## src/rtl/opram_pkg.sv

```systemverilog
// rtl/opram_pkg.sv - shared types and constants for the opcode RAM loader
package opram_pkg;

    typedef enum logic [1:0] {
        IDLE = 2'd0,
        LOAD = 2'd1,
        RUN  = 2'd2
    } opram_state_e;

    localparam logic [7:0] DEF_RESET_OP = 8'h00;

    function automatic int opram_depth(input int addr_w);
        return 1 << addr_w;
    endfunction

endpackage

```

## src/rtl/opram_mem.sv

```systemverilog
// rtl/opram_mem.sv - simple dual-port RAM, one write port, one registered read port
module opram_mem #(
    parameter int DATA_W = 8,
    parameter int ADDR_W = 4
) (
    input  logic              clk,
    input  logic              we,
    input  logic [ADDR_W-1:0] waddr,
    input  logic [DATA_W-1:0] wdata,
    input  logic              re,
    input  logic [ADDR_W-1:0] raddr,
    output logic [DATA_W-1:0] rdata
);

    logic [DATA_W-1:0] mem_q [1 << ADDR_W];
    logic [DATA_W-1:0] rdata_q;

    always_ff @(posedge clk) begin
        if (we) begin
            mem_q[waddr] <= wdata;
        end
        if (re) begin
            rdata_q <= mem_q[raddr];
        end
    end

    assign rdata = rdata_q;

endmodule

```

## src/rtl/opram_loader.sv

```systemverilog
// rtl/opram_loader.sv - opcode RAM with streamed program load and registered fetch
module opram_loader
    import opram_pkg::*;
#(
    parameter int                DATA_W   = 8,
    parameter int                ADDR_W   = 4,
    parameter logic [DATA_W-1:0] RESET_OP = DEF_RESET_OP
) (
    input  logic              clk,
    input  logic              rst,
    input  logic              load_start,
    input  logic              load_valid,
    input  logic [DATA_W-1:0] load_data,
    input  logic              load_last,
    output logic              load_ready,
    output logic              load_done,
    output logic              load_err,
    output logic [ADDR_W:0]   op_count,
    output logic              busy,
    input  logic              fetch_en,
    input  logic [ADDR_W-1:0] fetch_addr,
    output logic [DATA_W-1:0] op,
    output logic              op_valid
);

    localparam int            DEPTH    = opram_depth(ADDR_W);
    localparam logic [ADDR_W:0] LAST_CNT = (ADDR_W + 1)'(DEPTH - 1);

    opram_state_e      state_q, state_d;
    logic [ADDR_W-1:0] wptr_q, wptr_d;
    logic [ADDR_W:0]   cnt_q, cnt_d;
    logic              err_q, err_d;
    logic              done_q, done_d;
    logic              valid_q, valid_d;
    logic              oor_q, oor_d;

    logic              beat_ok, fetch_ok, in_range;
    logic              mem_we, mem_re;
    logic [DATA_W-1:0] mem_rdata;

    always_ff @(posedge clk or negedge rst) begin
        if (!rst) begin
            state_q <= IDLE;
        end else begin
            state_q <= state_d;
        end
    end

    // oor_q resets high so op shows RESET_OP before the uninitialised RAM is ever read
    always_ff @(posedge clk or negedge rst) begin
        if (!rst) begin
            wptr_q  <= '0;
            cnt_q   <= '0;
            err_q   <= 1'b0;
            done_q  <= 1'b0;
            valid_q <= 1'b0;
            oor_q   <= 1'b1;
        end else begin
            wptr_q  <= wptr_d;
            cnt_q   <= cnt_d;
            err_q   <= err_d;
            done_q  <= done_d;
            valid_q <= valid_d;
            oor_q   <= oor_d;
        end
    end

    always_comb begin
        state_d  = state_q;
        wptr_d   = wptr_q;
        cnt_d    = cnt_q;
        err_d    = err_q;
        done_d   = 1'b0;
        valid_d  = 1'b0;
        oor_d    = oor_q;
        mem_we   = 1'b0;
        mem_re   = 1'b0;
        in_range = 1'b0;
        beat_ok  = (state_q == LOAD) && load_valid && !load_start;
        fetch_ok = (state_q == RUN) && fetch_en && !load_start;

        if (load_start) begin
            state_d = LOAD;
            wptr_d  = '0;
            cnt_d   = '0;
            err_d   = 1'b0;
        end else if (beat_ok) begin
            mem_we = 1'b1;
            wptr_d = wptr_q + 1'b1;
            cnt_d  = cnt_q + 1'b1;
            if (load_last || (cnt_q == LAST_CNT)) begin
                state_d = RUN;
                done_d  = 1'b1;
                err_d   = !load_last;
            end
        end

        if (fetch_ok) begin
            in_range = ({1'b0, fetch_addr} < cnt_q);
            valid_d  = 1'b1;
            mem_re   = in_range;
            oor_d    = !in_range;
        end
    end

    opram_mem #(
        .DATA_W(DATA_W),
        .ADDR_W(ADDR_W)
    ) u_mem (
        .clk  (clk),
        .we   (mem_we),
        .waddr(wptr_q),
        .wdata(load_data),
        .re   (mem_re),
        .raddr(fetch_addr),
        .rdata(mem_rdata)
    );

    assign load_ready = (state_q == LOAD);
    assign busy       = (state_q == LOAD);
    assign load_done  = done_q;
    assign load_err   = err_q;
    assign op_count   = cnt_q;
    assign op_valid   = valid_q;
    assign op         = oor_q ? RESET_OP : mem_rdata;

endmodule

```

## config.mk

```make
export PLATFORM = asap7
export DESIGN_NAME = opram_loader
export DESIGN_NICKNAME = d
export VERILOG_FILES = /design/src/rtl/opram_pkg.sv /design/src/rtl/opram_mem.sv /design/src/rtl/opram_loader.sv
export SDC_FILE = /design/constraint.sdc
export NUM_CORES = 1
export LEC_CHECK = 0
export BUFFER_PORTS_ARGS = -buffer_cell BUFx2_ASAP7_75t_R
export CAP_MARGIN = 20
export CORE_MARGIN = 1.2
export CORE_UTILIZATION = 65
export CORNER = TC
export CTS_BUF_LIST = BUFx8_ASAP7_75t_R BUFx16f_ASAP7_75t_R
export CTS_CLUSTER_DIAMETER = 8
export CTS_CLUSTER_SIZE = 24
export DETAILED_ROUTE_END_ITERATION = 10
export PLACE_DENSITY = 0.86
export SYNTH_ARGS = -nofsm -noshare
export SYNTH_HDL_FRONTEND = slang
export SYNTH_HIERARCHICAL = 1
export SYNTH_MINIMUM_KEEP_SIZE = 0
export SYNTH_SLANG_ARGS = --single-unit
```

## constraint.sdc

```tcl
# times in ps, capacitances in fF
create_clock -name clk -period 560 [get_ports clk]
set_clock_uncertainty 15 [all_clocks]
set_input_delay 28 -clock clk [delete_from_list [all_inputs] [get_ports clk]]
set_output_delay 28 -clock clk [all_outputs]
set_load 3 [all_outputs]
```

==> impl_metrics.sql, run 1 <==
INSERT INTO impl_metrics (metric_group, metric, value, unit) VALUES
('flow_run', 'maxCapViolations', '0', ''),
('power', 'power.switching', '215', 'uW'),
('timing', 'max_freq', '2320', 'MHz'),
('floorplan', 'boundaryPins', '36', ''),
('timing', 'worst_slew_margin_rel', '0.344', ''),
('cts', 'worst_skew_pair.late_latency', '78', 'ps'),
('logic_synthesis', 'synth_largest_area_cell', 'DFFHQNx1', ''),
('logic_synthesis', 'ys_warn_count', '33', ''),
('status', 'status', 'complete, no violations', ''),
('floorplan', 'site_rows', '46', ''),
('cts', 'cts_tree', 'done', ''),
('grt', 'groute.usage.overall', '0.109', ''),
('final_layout', 'final_cells', '933', ''),
('cts', 'tritoncts_num_sinks', '151', ''),
('cts', 'clock_tree.htree_level_count', '4', ''),
('final_layout', 'area_delta_synth_final', '8.98', '%'),
('final_layout', 'leading_cell_types_in_the_layout_fill_and_taps_excluded', 'NAND2x1, DFFHQNx1, OA21x2, AO21x1, INVx1', ''),
('cts', 'holdBufCountCts', '25', ''),
('final_layout', 'final_layout_size_suffix_gt1_frac', '0.310', ''),
('timing', 'hold_viol_final', '0', ''),
('setup_path', 'crit-reg2reg-capture', 'u_mem/mem_q[2][5]', ''),
('logic_synthesis', 'synth.top_cells.by_area', 'DFFHQNx1, NAND2x1, OA21x2, AO21x1, DFFASRHQNx1', ''),
('setup_path', 'worstPathArrival', '478', 'ps'),
('timing', 'min_period', '431', 'ps'),
('setup_path', 'reg2reg_from', 'state_q[0]', ''),
('cts', 'cts.path.max_buffers', '2', ''),
('floorplan', 'floorplan.die.width', '15.0', 'um'),
('logic_synthesis', 'ys_seq_area_frac', '0.439', ''),
('setup_path', 'crit_required', '607', 'ps'),
('routing', 'drt_iter0_drc', '168', ''),
('power', 'power.share.switching', '0.251', ''),
('power', 'fraction_of_power_consumed_by_the_clock_network', '0.421', ''),
('routing', 'drtPass1Iterations', '4', ''),
('logic_synthesis', 'synth.avg_cell_area', '0.131', 'um2'),
('final_layout', 'fill_cells', '709', ''),
('final_layout', 'mostFrequentLayoutCell', 'NAND2x1', ''),
('place', 'dpl-instance-area', '104', 'um2'),
('floorplan', 'area_of_the_core', '156', 'um2'),
('routing', 'dr_drc_count', '0', ''),
('power', 'worst_ir_drop_on_vdd', '0.00364', 'V'),
('routing', 'wire_per_inst', '2.10', 'um'),
('power', 'cellLeakagePower', '0.105', 'uW'),
('timing', 'timing.final.setup_violations', '0', ''),
('cts', 'cts.reportedPaths.clkPinSlew', '14', 'ps'),
('logic_synthesis', 'synth.distinct_cells', '38', ''),
('worst_hold_path', 'holdPathStages', '3', ''),
('final_layout', 'finalNetCount', '846', ''),
('worst_hold_path', 'hold_end', 'u_mem/mem_q[3][0]', ''),
('logic_synthesis', 'netlist.area_leader.share', '0.384', ''),
('final_layout', 'finish.instance_area', '113', 'um2'),
('routing', 'drtAntennaViolNets', '0', ''),
('power', 'share_comb_of_total_power', '0.129', ''),
('cts', 'clockRootBuffer', 'BUFx8', ''),
('floorplan', 'chipHeight', '15.0', 'um'),
('setup_path', 'timing.critical_path.from_type', 'flop', ''),
('timing', 'final-max-slew-violation-count', '0', ''),
('setup_path', 'timing.critical_path.fanout_max', '16', ''),
('routing', 'vias_per_cell', '7.51', ''),
('grt', 'grt_max_degree', '93', ''),
('setup_path', 'worst_setup_path_end_kind', 'flop', ''),
('routing', 'via_count', '7010', ''),
('worst_hold_path', 'holdCritStartpoint', 'load_data[0]', ''),
('place', 'buffer_ports.inserted', '35', ''),
('cts', 'cts_post_setup_buffers_inserted', '0', ''),
('setup_path', 'regToRegSetupSlack', '129', 'ps'),
('timing', 'max_slew.worst_pin.slew', '210', 'ps'),
('logic_synthesis', 'post_synth_inst_count', '790', ''),
('power', 'sequentialPowerShare', '0.450', ''),
('grt', 'first_global_vias', '6404', ''),
('logic_synthesis', 'mappedNetlistArea', '103', 'um2'),
('cts', 'cts_inserted_buffers', '17', '');
## how the worst max path moves through the flow
stage | start | to | slack [ps] | cells after the start
2_1_floorplan | state_q[0] | u_mem/mem_q[0][5] | 188 | 11
3_3_place_gp | state_q[0] | u_mem/mem_q[12][5] | 155 | 8
3_5_place_dp | state_q[0] | u_mem/mem_q[4][7] | 140 | 8
4_1_cts | state_q[0] | u_mem/mem_q[4][7] | 138 | 8
5_1_grt | state_q[0] | u_mem/mem_q[12][5] | 118 | 8
6_report | state_q[0] | u_mem/mem_q[2][5] | 129 | 7
## layout make-up
class,count,area [um2],area share
Clock buffer,19,5.66,0.0503
Clock inverter,13,0.977,0.00868
Inverter,69,3.15,0.0280
Multi-Input combinational cell,511,49.4,0.439
Sequential cell,151,45.3,0.403
Tap cell,92,2.68,0.0238
Tie cell,15,0.656,0.00583
Timing Repair Buffer,63,4.69,0.0417
## critical path: stages (launching register included)
cell and delay [ps]:
DFFASRHQNx1 75, INVx1 28, AND3x1 54, AND2x2 44
AND3x1 67, NAND2x1 68, NAND2x1 29, OA21x2 26
## Yosys cell counts (all sizes together)
| master | n |
|---|---|
| NAND2 | 160 |
| DFFHQN | 136 |
| OA21 | 72 |
| AO21 | 71 |
| INV | 69 |
| BUF | 58 |
| NOR2 | 51 |
| OA211 | 40 |
| AND2 | 30 |
| AND3 | 19 |
| DFFASRHQN | 15 |
| AO33 | 12 |
| OR3 | 12 |
| OR4 | 12 |
| AND4 | 4 |
| OAI21 | 4 |
| OR5 | 4 |
| AO22 | 3 |
| AOI21 | 3 |
| XNOR2 | 3 |
| AND5 | 2 |
| OAI22 | 2 |
| OR2 | 2 |
| AO211 | 1 |
| AO221 | 1 |
| AO222 | 1 |
| AO32 | 1 |
| OA22 | 1 |
| TIEHI | 1 |
## cell families after synthesis
logic type	share of synthesized area
DFF	0.439
other	0.000424
and+or+nand+nor	0.258
buffers and inverters	0.0823
AOI/OAI and AO/OA	0.216
xor gates and xnor gates	0.00480
## per-layer routing
metal,share of wire,global-route usage,wire length [um]
M7,0,0,0
M6,0,0,0
M5,0.025,0.0289,49
M4,0.12,0.0276,229
M3,0.49,0.218,968
M2,0.36,0.256,716
## through the flow
step,hold WS [ps],worst slack (ps),util
floorplan,-13.7,188,-
global placement,21.4,155,0.668
detailed placement,22.4,140,0.668
CTS,0.159,138,0.723
global route,0.569,118,0.723
finish,3.35,129,0.723
## registers in the layout, indices dropped and copies added (netlist names)
signal       cells
load_done        1
op_count         5
oor_q            1
u_mem/rdata      8
op_valid         1
load_err         1
u_mem/mem_q    128
state_q          2
wptr_q           4
## power by group through the flow
stage | combinational [uW] | sequential (uW) | clock [uW]
floorplan | 94.8 | 390 | 0
global placement | 104 | 393 | 0
detailed placement | 106 | 393 | 0
CTS | 109 | 386 | 364
global route | 115 | 387 | 374
finish | 110 | 386 | 361
Note: power is estimated with default switching activity, not from simulation.
==> run 2, diff against run 1 <==
--- a/config.mk
+++ b/config.mk
@@ -8,13 +8,13 @@
 export BUFFER_PORTS_ARGS = -buffer_cell BUFx2_ASAP7_75t_R
 export CAP_MARGIN = 20
 export CORE_MARGIN = 1.2
-export CORE_UTILIZATION = 65
+export CORE_UTILIZATION = 55
 export CORNER = TC
 export CTS_BUF_LIST = BUFx8_ASAP7_75t_R BUFx16f_ASAP7_75t_R
 export CTS_CLUSTER_DIAMETER = 8
 export CTS_CLUSTER_SIZE = 24
 export DETAILED_ROUTE_END_ITERATION = 10
-export PLACE_DENSITY = 0.86
+export PLACE_DENSITY = 0.77
 export SYNTH_ARGS = -nofsm -noshare
 export SYNTH_HDL_FRONTEND = slang
 export SYNTH_HIERARCHICAL = 1
==> constraint.sdc (replaced) <==
# times in ps, capacitances in fF
create_clock -name clk -period 362 [get_ports clk]
set_clock_uncertainty 15 [all_clocks]
set_input_delay 18.1 -clock clk [delete_from_list [all_inputs] [get_ports clk]]
set_output_delay 18.1 -clock clk [all_outputs]
set_load 3 [all_outputs]
==> run 2 against run 1 <==
  * Worst hold slack improved by 4.0 ps
  * Sequential power rose by 54%
  * Largest power group is now clock
  * Cell count is 6.2% higher
  * Register-to-register slack worse by 110 ps
  * Setup slack worse by 110 ps
  * First-iteration DRC count fell by 3.0%
  * Sequential share of layout area fell by 1.9 points
  * Die area increased by 15%
==> impl_metrics.sql, run 2 (same netlist as run 1, synthesis figures left out) <==
INSERT INTO impl_metrics (metric_group, metric, value, unit) VALUES
('grt', 'first_global_vias', '6669', ''),
('floorplan', 'die-area', '259', 'um2'),
('setup_path', 'category_of_the_critical_setup_timing_path', 'flop to flop', ''),
('routing', 'vias_per_cell', '7.29', ''),
('status', 'status', 'complete, no violations', ''),
('floorplan', 'area_of_the_core', '184', 'um2'),
('worst_hold_path', 'hold_path_class', 'input pin to flop', ''),
('final_layout', 'mostFrequentLayoutCell', 'NAND2x1', ''),
('routing', 'totalWireLength', '2150', 'um'),
('routing', 'drtPass1Iterations', '4', ''),
('timing', 'max_slew.worst_pin.slew', '189', 'ps'),
('final_layout', 'area_delta_synth_final', '14.4', '%'),
('setup_path', 'crit_required', '415', 'ps'),
('timing', 'setup_repair_after_global_routing_missed_its_margin', 'no', ''),
('timing', 'final-max-slew-violation-count', '0', ''),
('floorplan', 'site_rows', '50', ''),
('place', 'place.gp.congestion', '0.576', ''),
('final_layout', 'finish.instance_area', '118', 'um2'),
('routing', 'dr_drc_count', '0', ''),
('grt', 'groute.usage.overall', '0.101', ''),
('floorplan', 'boundaryPins', '36', ''),
('final_layout', 'largest_register_ffs', '128', ''),
('final_layout', 'leading_cell_types_in_the_layout_fill_and_taps_excluded', 'NAND2x1, DFFHQNx1, BUFx2, OA21x2, AO21x1', ''),
('setup_path', 'timing.critical_path.fanout_max', '8', ''),
('final_layout', 'finalNetCount', '896', ''),
('timing', 'min_period', '346', 'ps'),
('floorplan', 'chipHeight', '16.1', 'um'),
('grt', 'grt_overflow', '0', ''),
('power', 'worst_ir_drop_on_vdd', '0.00471', 'V'),
('cts', 'cts_tree', 'done', ''),
('cts', 'cts.path.max_buffers', '2', ''),
('routing', 'drt_iter0_drc', '163', ''),
('power', 'power-per-cell-area', '12100', 'nW/um2'),
('floorplan', 'floorplan.die.width', '16.1', 'um'),
('cts', 'clockRootBuffer', 'BUFx8', ''),
('floorplan', 'initial_core_util', '0.562', ''),
('routing', 'via_count', '7221', ''),
('timing', 'tns', '0', 'ps'),
('grt', 'grt_first_pass_wirelength', '3360', 'um'),
('place', 'post-dp-hpwl', '1370', 'um'),
('timing', 'hold_viol_final', '0', ''),
('timing', 'max_freq', '2890', 'MHz'),
('flow_run', 'maxCapViolations', '0', ''),
('setup_path', 'worst_setup_path_end_kind', 'flop', ''),
('setup_path', 'worstPathArrival', '399', 'ps'),
('grt', 'grt_max_degree', '80', ''),
('cts', 'tritoncts_num_sinks', '151', ''),
('final_layout', 'fill_cells', '859', ''),
('timing', 'period_share', '0.955', ''),
('final_layout', 'final_layout_size_suffix_gt1_frac', '0.350', ''),
('timing', 'timing.final.setup_violations', '0', ''),
('final_layout', 'top_register', 'u_mem/mem_q', ''),
('power', 'cellLeakagePower', '0.112', 'uW'),
('routing', 'drtAntennaViolNets', '0', ''),
('final_layout', 'insertedDiodeCount', '0', ''),
('cts', 'cts_inserted_buffers', '17', ''),
('cts', 'worst_skew_pair.late_latency', '83', 'ps'),
('setup_path', 'timing.critical_path.from_type', 'flop', ''),
('cts', 'cts.reportedPaths.clkPinSlew', '13', 'ps'),
('routing', 'wire_per_inst', '2.17', 'um'),
('place', 'dpl-instance-area', '106', 'um2'),
('timing', 'worst_slew_margin_rel', '0.411', ''),
('place', 'buffer_ports.inserted', '35', ''),
('cts', 'clock_tree.htree_level_count', '4', '');
-- run 2: cell count changes in the layout (fill, tap and decap cells not counted), sizes merged --
cell and delta:
BUF +54, INV -5, CKINVDC +1
-- run 2: worst paths after layout --
check / slack (ps) / to / startpoint / cells past startpoint
max: 16 / u_mem/rdata[1] / op_count[1] / 7
min: 7 / wptr_q[2] / load_valid / 5
max reg2reg: 16 / u_mem/rdata[1] / op_count[1] / 7
min reg2reg: 50 / u_mem/mem_q[6][2] / u_mem/mem_q[6][2] / 2
max in group asynchronous: 274 / oor_q / rst / 6
min in group asynchronous: 8 / op_valid / rst / 6
-- run 2: what timing repair did --
action	CTS	global route
setup buffers	0	0
hold buffers	55	1
endpoints found under the setup margin	0	0
gates resized for setup	0	0
endpoints found under the hold margin	159	1
-- run 2: critical path, cell delays in order (launching register included) --
cell         delay (ps)
DFFASRHQNx1          73
OR2x2                30
AO22x1               24
AO22x1               29
AOI21x1              34
NAND2x1              39
OR4x1                47
OA211x2              38
-- run 2: metal layers --
layer,routed length (um),global-route usage,vias up
M1,-,-,2795
M3,1100,0.215,394
M2,805,0.224,3985
M7,0,0,-
M6,0,0,0
M5,48,0.0242,0
M4,195,0.0257,47
-- run 2: final cells by class --
cell class | count | area, um2 | share of cell area
clock buffer | 23 | 6.94 | 0.0588
timing repair buffer | 113 | 8.63 | 0.0731
multi-input combinational | 511 | 49.4 | 0.419
sequential | 151 | 45.3 | 0.384
tap | 100 | 2.92 | 0.0247
tie | 15 | 0.656 | 0.00555
inverter | 69 | 3.15 | 0.0267
clock inverter | 9 | 1.04 | 0.00876
-- run 2: per-stage QoR --
| stage | hold WS [ps] | total power [uW] | util | instances | setup WS [ps] |
|---|---|---|---|---|---|
| 4_1_cts | 0.0981 | 1430 | 0.643 | 990 | 24.2 |
| 6_report | 7.34 | 1430 | 0.643 | 991 | 16.2 |
| 3_5_place_dp | 14.5 | 776 | 0.577 | 903 | 26.7 |
| 2_1_floorplan | -23.6 | 750 | - | 804 | 0.709 |
| 3_3_place_gp | 13.3 | 773 | 0.577 | 903 | 31.3 |
| 5_1_grt | 7.54 | 1460 | 0.643 | 991 | 7.15 |
-- run 2: where the power goes --
part	switching, uW	internal [uW]	leakage (uW)
clock network	233	417	0.0119
logic	82.0	99.7	0.0688
registers	38.3	557	0.0316
total	354	1070	0.112
==> run 3, diff against run 2 <==
--- a/config.mk
+++ b/config.mk
@@ -8,13 +8,14 @@
 export BUFFER_PORTS_ARGS = -buffer_cell BUFx2_ASAP7_75t_R
 export CAP_MARGIN = 20
 export CORE_MARGIN = 1.2
-export CORE_UTILIZATION = 55
+export CORE_UTILIZATION = 61
 export CORNER = TC
 export CTS_BUF_LIST = BUFx8_ASAP7_75t_R BUFx16f_ASAP7_75t_R
 export CTS_CLUSTER_DIAMETER = 8
 export CTS_CLUSTER_SIZE = 24
 export DETAILED_ROUTE_END_ITERATION = 10
-export PLACE_DENSITY = 0.77
+export PLACE_DENSITY = 0.83
+export RECOVER_POWER = 25
 export SYNTH_ARGS = -nofsm -noshare
 export SYNTH_HDL_FRONTEND = slang
 export SYNTH_HIERARCHICAL = 1
==> constraint.sdc (replaced) <==
# times in ps, capacitances in fF
create_clock -name clk -period 380 [get_ports clk]
set_clock_uncertainty 15 [all_clocks]
set_input_delay 19 -clock clk [delete_from_list [all_inputs] [get_ports clk]]
set_output_delay 19 -clock clk [all_outputs]
set_load 3 [all_outputs]
==> run 3 against run 2 <==
  * Cell count shrank 1.4%
  * Utilization increased by 6.5 points
  * Setup slack improved by 12 ps
  * Critical path depth grew 1
  * Worst hold slack got worse by 4.1 ps
  * Global-route usage is 0.66 points higher
  * Via count grew 1.4%
  * Sequential power down 4.5%
  * Non-clock buffer count down 8
  * Combinational power down 7%
  * Cell area fell by 1.5%
  * Die area decreased by 8.4%
==> impl_metrics.sql, run 3 (same netlist as run 1, synthesis figures left out) <==
INSERT INTO impl_metrics (metric_group, metric, value, unit) VALUES
('final_layout', 'final_layout_size_suffix_gt1_frac', '0.339', ''),
('grt', 'grt-busiest-layer', 'M2', ''),
('floorplan', 'floorplan.die.width', '15.4', 'um'),
('grt', 'grt_first_pass_wirelength', '3340', 'um'),
('status', 'status', 'complete, no violations', ''),
('grt', 'groute.usage.overall', '0.108', ''),
('place', 'dpl-instance-area', '106', 'um2'),
('setup_path', 'timing.critical_path.fanout_max', '15', ''),
('grt', 'first_global_vias', '6656', ''),
('grt', 'grt_max_degree', '39', ''),
('floorplan', 'site_rows', '47', ''),
('floorplan', 'chipHeight', '15.4', 'um'),
('timing', 'min_period', '352', 'ps'),
('timing', 'hold_viol_final', '0', ''),
('setup_path', 'regToRegSetupSlack', '28', 'ps'),
('timing', 'final-max-slew-violation-count', '0', ''),
('cts', 'worst_skew_pair.late_latency', '78', 'ps'),
('routing', 'wire_per_inst', '2.14', 'um'),
('cts', 'clock_tree.htree_level_count', '4', ''),
('timing', 'max_slew.worst_pin.slew', '153', 'ps'),
('setup_path', 'reg2reg_from', 'state_q[0]', ''),
('grt', 'groute.layer.m2.usage', '0.245', ''),
('final_layout', 'fill_cells', '744', ''),
('routing', 'drt_iter0_drc', '139', ''),
('timing', 'worst_slew_margin_rel', '0.521', ''),
('timing', 'setup_repair_after_global_routing_missed_its_margin', 'no', ''),
('worst_hold_path', 'holdCritStartpoint', 'load_data[5]', ''),
('cts', 'cts.path.max_buffers', '2', ''),
('cts', 'cts_post_setup_buffers_inserted', '0', ''),
('power', 'worst_ir_drop_on_vdd', '0.00406', 'V'),
('place', 'post-dp-hpwl', '1360', 'um'),
('power', 'fraction_of_power_consumed_by_the_clock_network', '0.436', ''),
('worst_hold_path', 'hold_end', 'u_mem/mem_q[6][5]', ''),
('cts', 'clockRootBuffer', 'BUFx8', ''),
('power', 'power.switching', '312', 'uW'),
('setup_path', 'critical-path-slowest-cell', 'OR3x1', ''),
('place', 'place.gp.congestion', '0.578', ''),
('floorplan', 'boundaryPins', '36', ''),
('setup_path', 'critical-path-max-stage-delay', '81', 'ps'),
('power', 'post-layout-total-power', '1310', 'uW'),
('routing', 'totalWireLength', '2100', 'um'),
('setup_path', 'crit_required', '433', 'ps'),
('routing', 'via_count', '7321', ''),
('power', 'share_comb_of_total_power', '0.130', ''),
('setup_path', 'kind_of_cell_adding_the_most_delay_to_the_critical_path', 'simple AND/OR/NAND/NOR gates', ''),
('timing', 'max_freq', '2840', 'MHz'),
('timing', 'period_share', '0.927', ''),
('grt', 'groute.layer.m3.usage', '0.221', ''),
('floorplan', 'area_of_the_core', '164', 'um2'),
('setup_path', 'crit-reg2reg-capture', 'u_mem/mem_q[4][5]', ''),
('timing', 'tns', '0', 'ps'),
('setup_path', 'worst-r2r-cell-count', '8', ''),
('final_layout', 'mostFrequentLayoutCell', 'NAND2x1', ''),
('power', 'power.share.switching', '0.238', ''),
('cts', 'cts.reportedPaths.clkPinSlew', '12', 'ps'),
('setup_path', 'category_of_the_critical_setup_timing_path', 'flop to flop', ''),
('floorplan', 'initial_core_util', '0.628', ''),
('final_layout', 'insertedDiodeCount', '0', ''),
('final_layout', 'largest_register_ffs', '128', ''),
('routing', 'drtPass1Iterations', '4', ''),
('floorplan', 'die-area', '237', 'um2'),
('final_layout', 'leading_cell_types_in_the_layout_fill_and_taps_excluded', 'NAND2x1, DFFHQNx1, BUFx2, OA21x2, AO21x1', ''),
('grt', 'grt_use_m4', '0.0312', ''),
('grt', 'grt_overflow', '0', ''),
('flow_run', 'maxCapViolations', '0', ''),
('timing', 'timing.final.setup_violations', '0', ''),
('power', 'cellLeakagePower', '0.110', 'uW'),
('cts', 'cts_inserted_buffers', '17', ''),
('power', 'sequentialPowerShare', '0.434', ''),
('power', 'internal-power', '998', 'uW'),
('cts', 'tritoncts_num_sinks', '151', ''),
('power', 'power-per-cell-area', '11300', 'nW/um2'),
('routing', 'drtAntennaViolNets', '0', ''),
('setup_path', 'worst_setup_path_end_kind', 'flop', ''),
('timing', 'final.hold.worst_slack', '3.21', 'ps'),
('routing', 'vias_per_cell', '7.49', ''),
('place', 'buffer_ports.inserted', '35', ''),
('setup_path', 'path_cells', 'INVx1, AND3x1, AND2x2, INVx1, OR3x1, OR3x1, BUFx3, OA21x2', ''),
('final_layout', 'area_delta_synth_final', '12.7', '%'),
('final_layout', 'finalNetCount', '888', ''),
('cts', 'cts_tree', 'done', ''),
('setup_path', 'worstPathArrival', '406', 'ps'),
('routing', 'dr_drc_count', '0', ''),
('worst_hold_path', 'holdPathStages', '5', ''),
('final_layout', 'top_register', 'u_mem/mem_q', ''),
('setup_path', 'cp_num_buf_inv', '3', ''),
('setup_path', 'timing.critical_path.from_type', 'flop', ''),
('worst_hold_path', 'hold_path_class', 'input pin to flop', ''),
('final_layout', 'finish.instance_area', '116', 'um2');
-- run 3: cell types whose count changed in the layout (fill, tap and decap cells not counted), sizes merged --
| cell | previous run | this run |
|---|---|---|
| BUF | 136 | 128 |
| CKINVDC | 1 | 0 |
| INV | 77 | 78 |
-- run 3: cell type report --
class / count / area (um2) / area share
clock buffers: 23 / 6.65 / 0.0571
clock inverters: 9 / 0.525 / 0.00451
multi-input cells: 511 / 49.4 / 0.424
inverters: 69 / 3.13 / 0.0269
repair buffers: 105 / 7.93 / 0.0682
well taps: 94 / 2.74 / 0.0236
flip-flops and latches: 151 / 45.3 / 0.390
tie cells: 15 / 0.656 / 0.00564
-- run 3: worst max-delay path by stage --
stage,cells past startpoint,end,start,slack [ps]
after floorplan,11,u_mem/mem_q[0][5],state_q[0],8
after global placement,8,u_mem/mem_q[4][2],state_q[0],38
after detailed placement,8,u_mem/mem_q[4][2],state_q[0],33
after CTS,8,u_mem/mem_q[4][5],state_q[0],29
after global routing,8,u_mem/mem_q[4][5],state_q[0],17
final,8,u_mem/mem_q[4][5],state_q[0],28
-- run 3: what timing repair did --
item	CTS	global route
hold buffers	48	2
resized for setup	0	0
endpoints found under the hold margin	159	2
-- run 3: per-layer routing --
metal  up-vias  share of wire  routed length, um
M3         496           0.50               1040
M4          53           0.12                259
M1        2779              -                  -
M2        3993           0.36                747
M5           0          0.022                 47
M6           0              0                  0
M7           -              0                  0
-- run 3: power groups by stage --
stage | clock (uW) | combinational [uW] | sequential, uW
2_1_floorplan | 0 | 140 | 575
3_3_place_gp | 0 | 157 | 578
3_5_place_dp | 0 | 159 | 579
4_1_cts | 573 | 169 | 568
5_1_grt | 587 | 178 | 570
6_report | 571 | 170 | 568
-- run 3: worst register-to-register path: stages (launching register included) --
cell	delay, ps
DFFASRHQNx1	60
INVx1	19
AND3x1	30
AND2x2	24
INVx1	11
OR3x1	35
OR3x1	81
BUFx3	44
OA21x2	24
-- run 3: stage by stage --
step	setup WS, ps	util	cells
2_1_floorplan	8.23	-	804
3_3_place_gp	38.1	0.642	895
3_5_place_dp	33.1	0.642	895
4_1_cts	29.4	0.707	975
5_1_grt	17.1	0.708	977
6_report	27.8	0.708	977
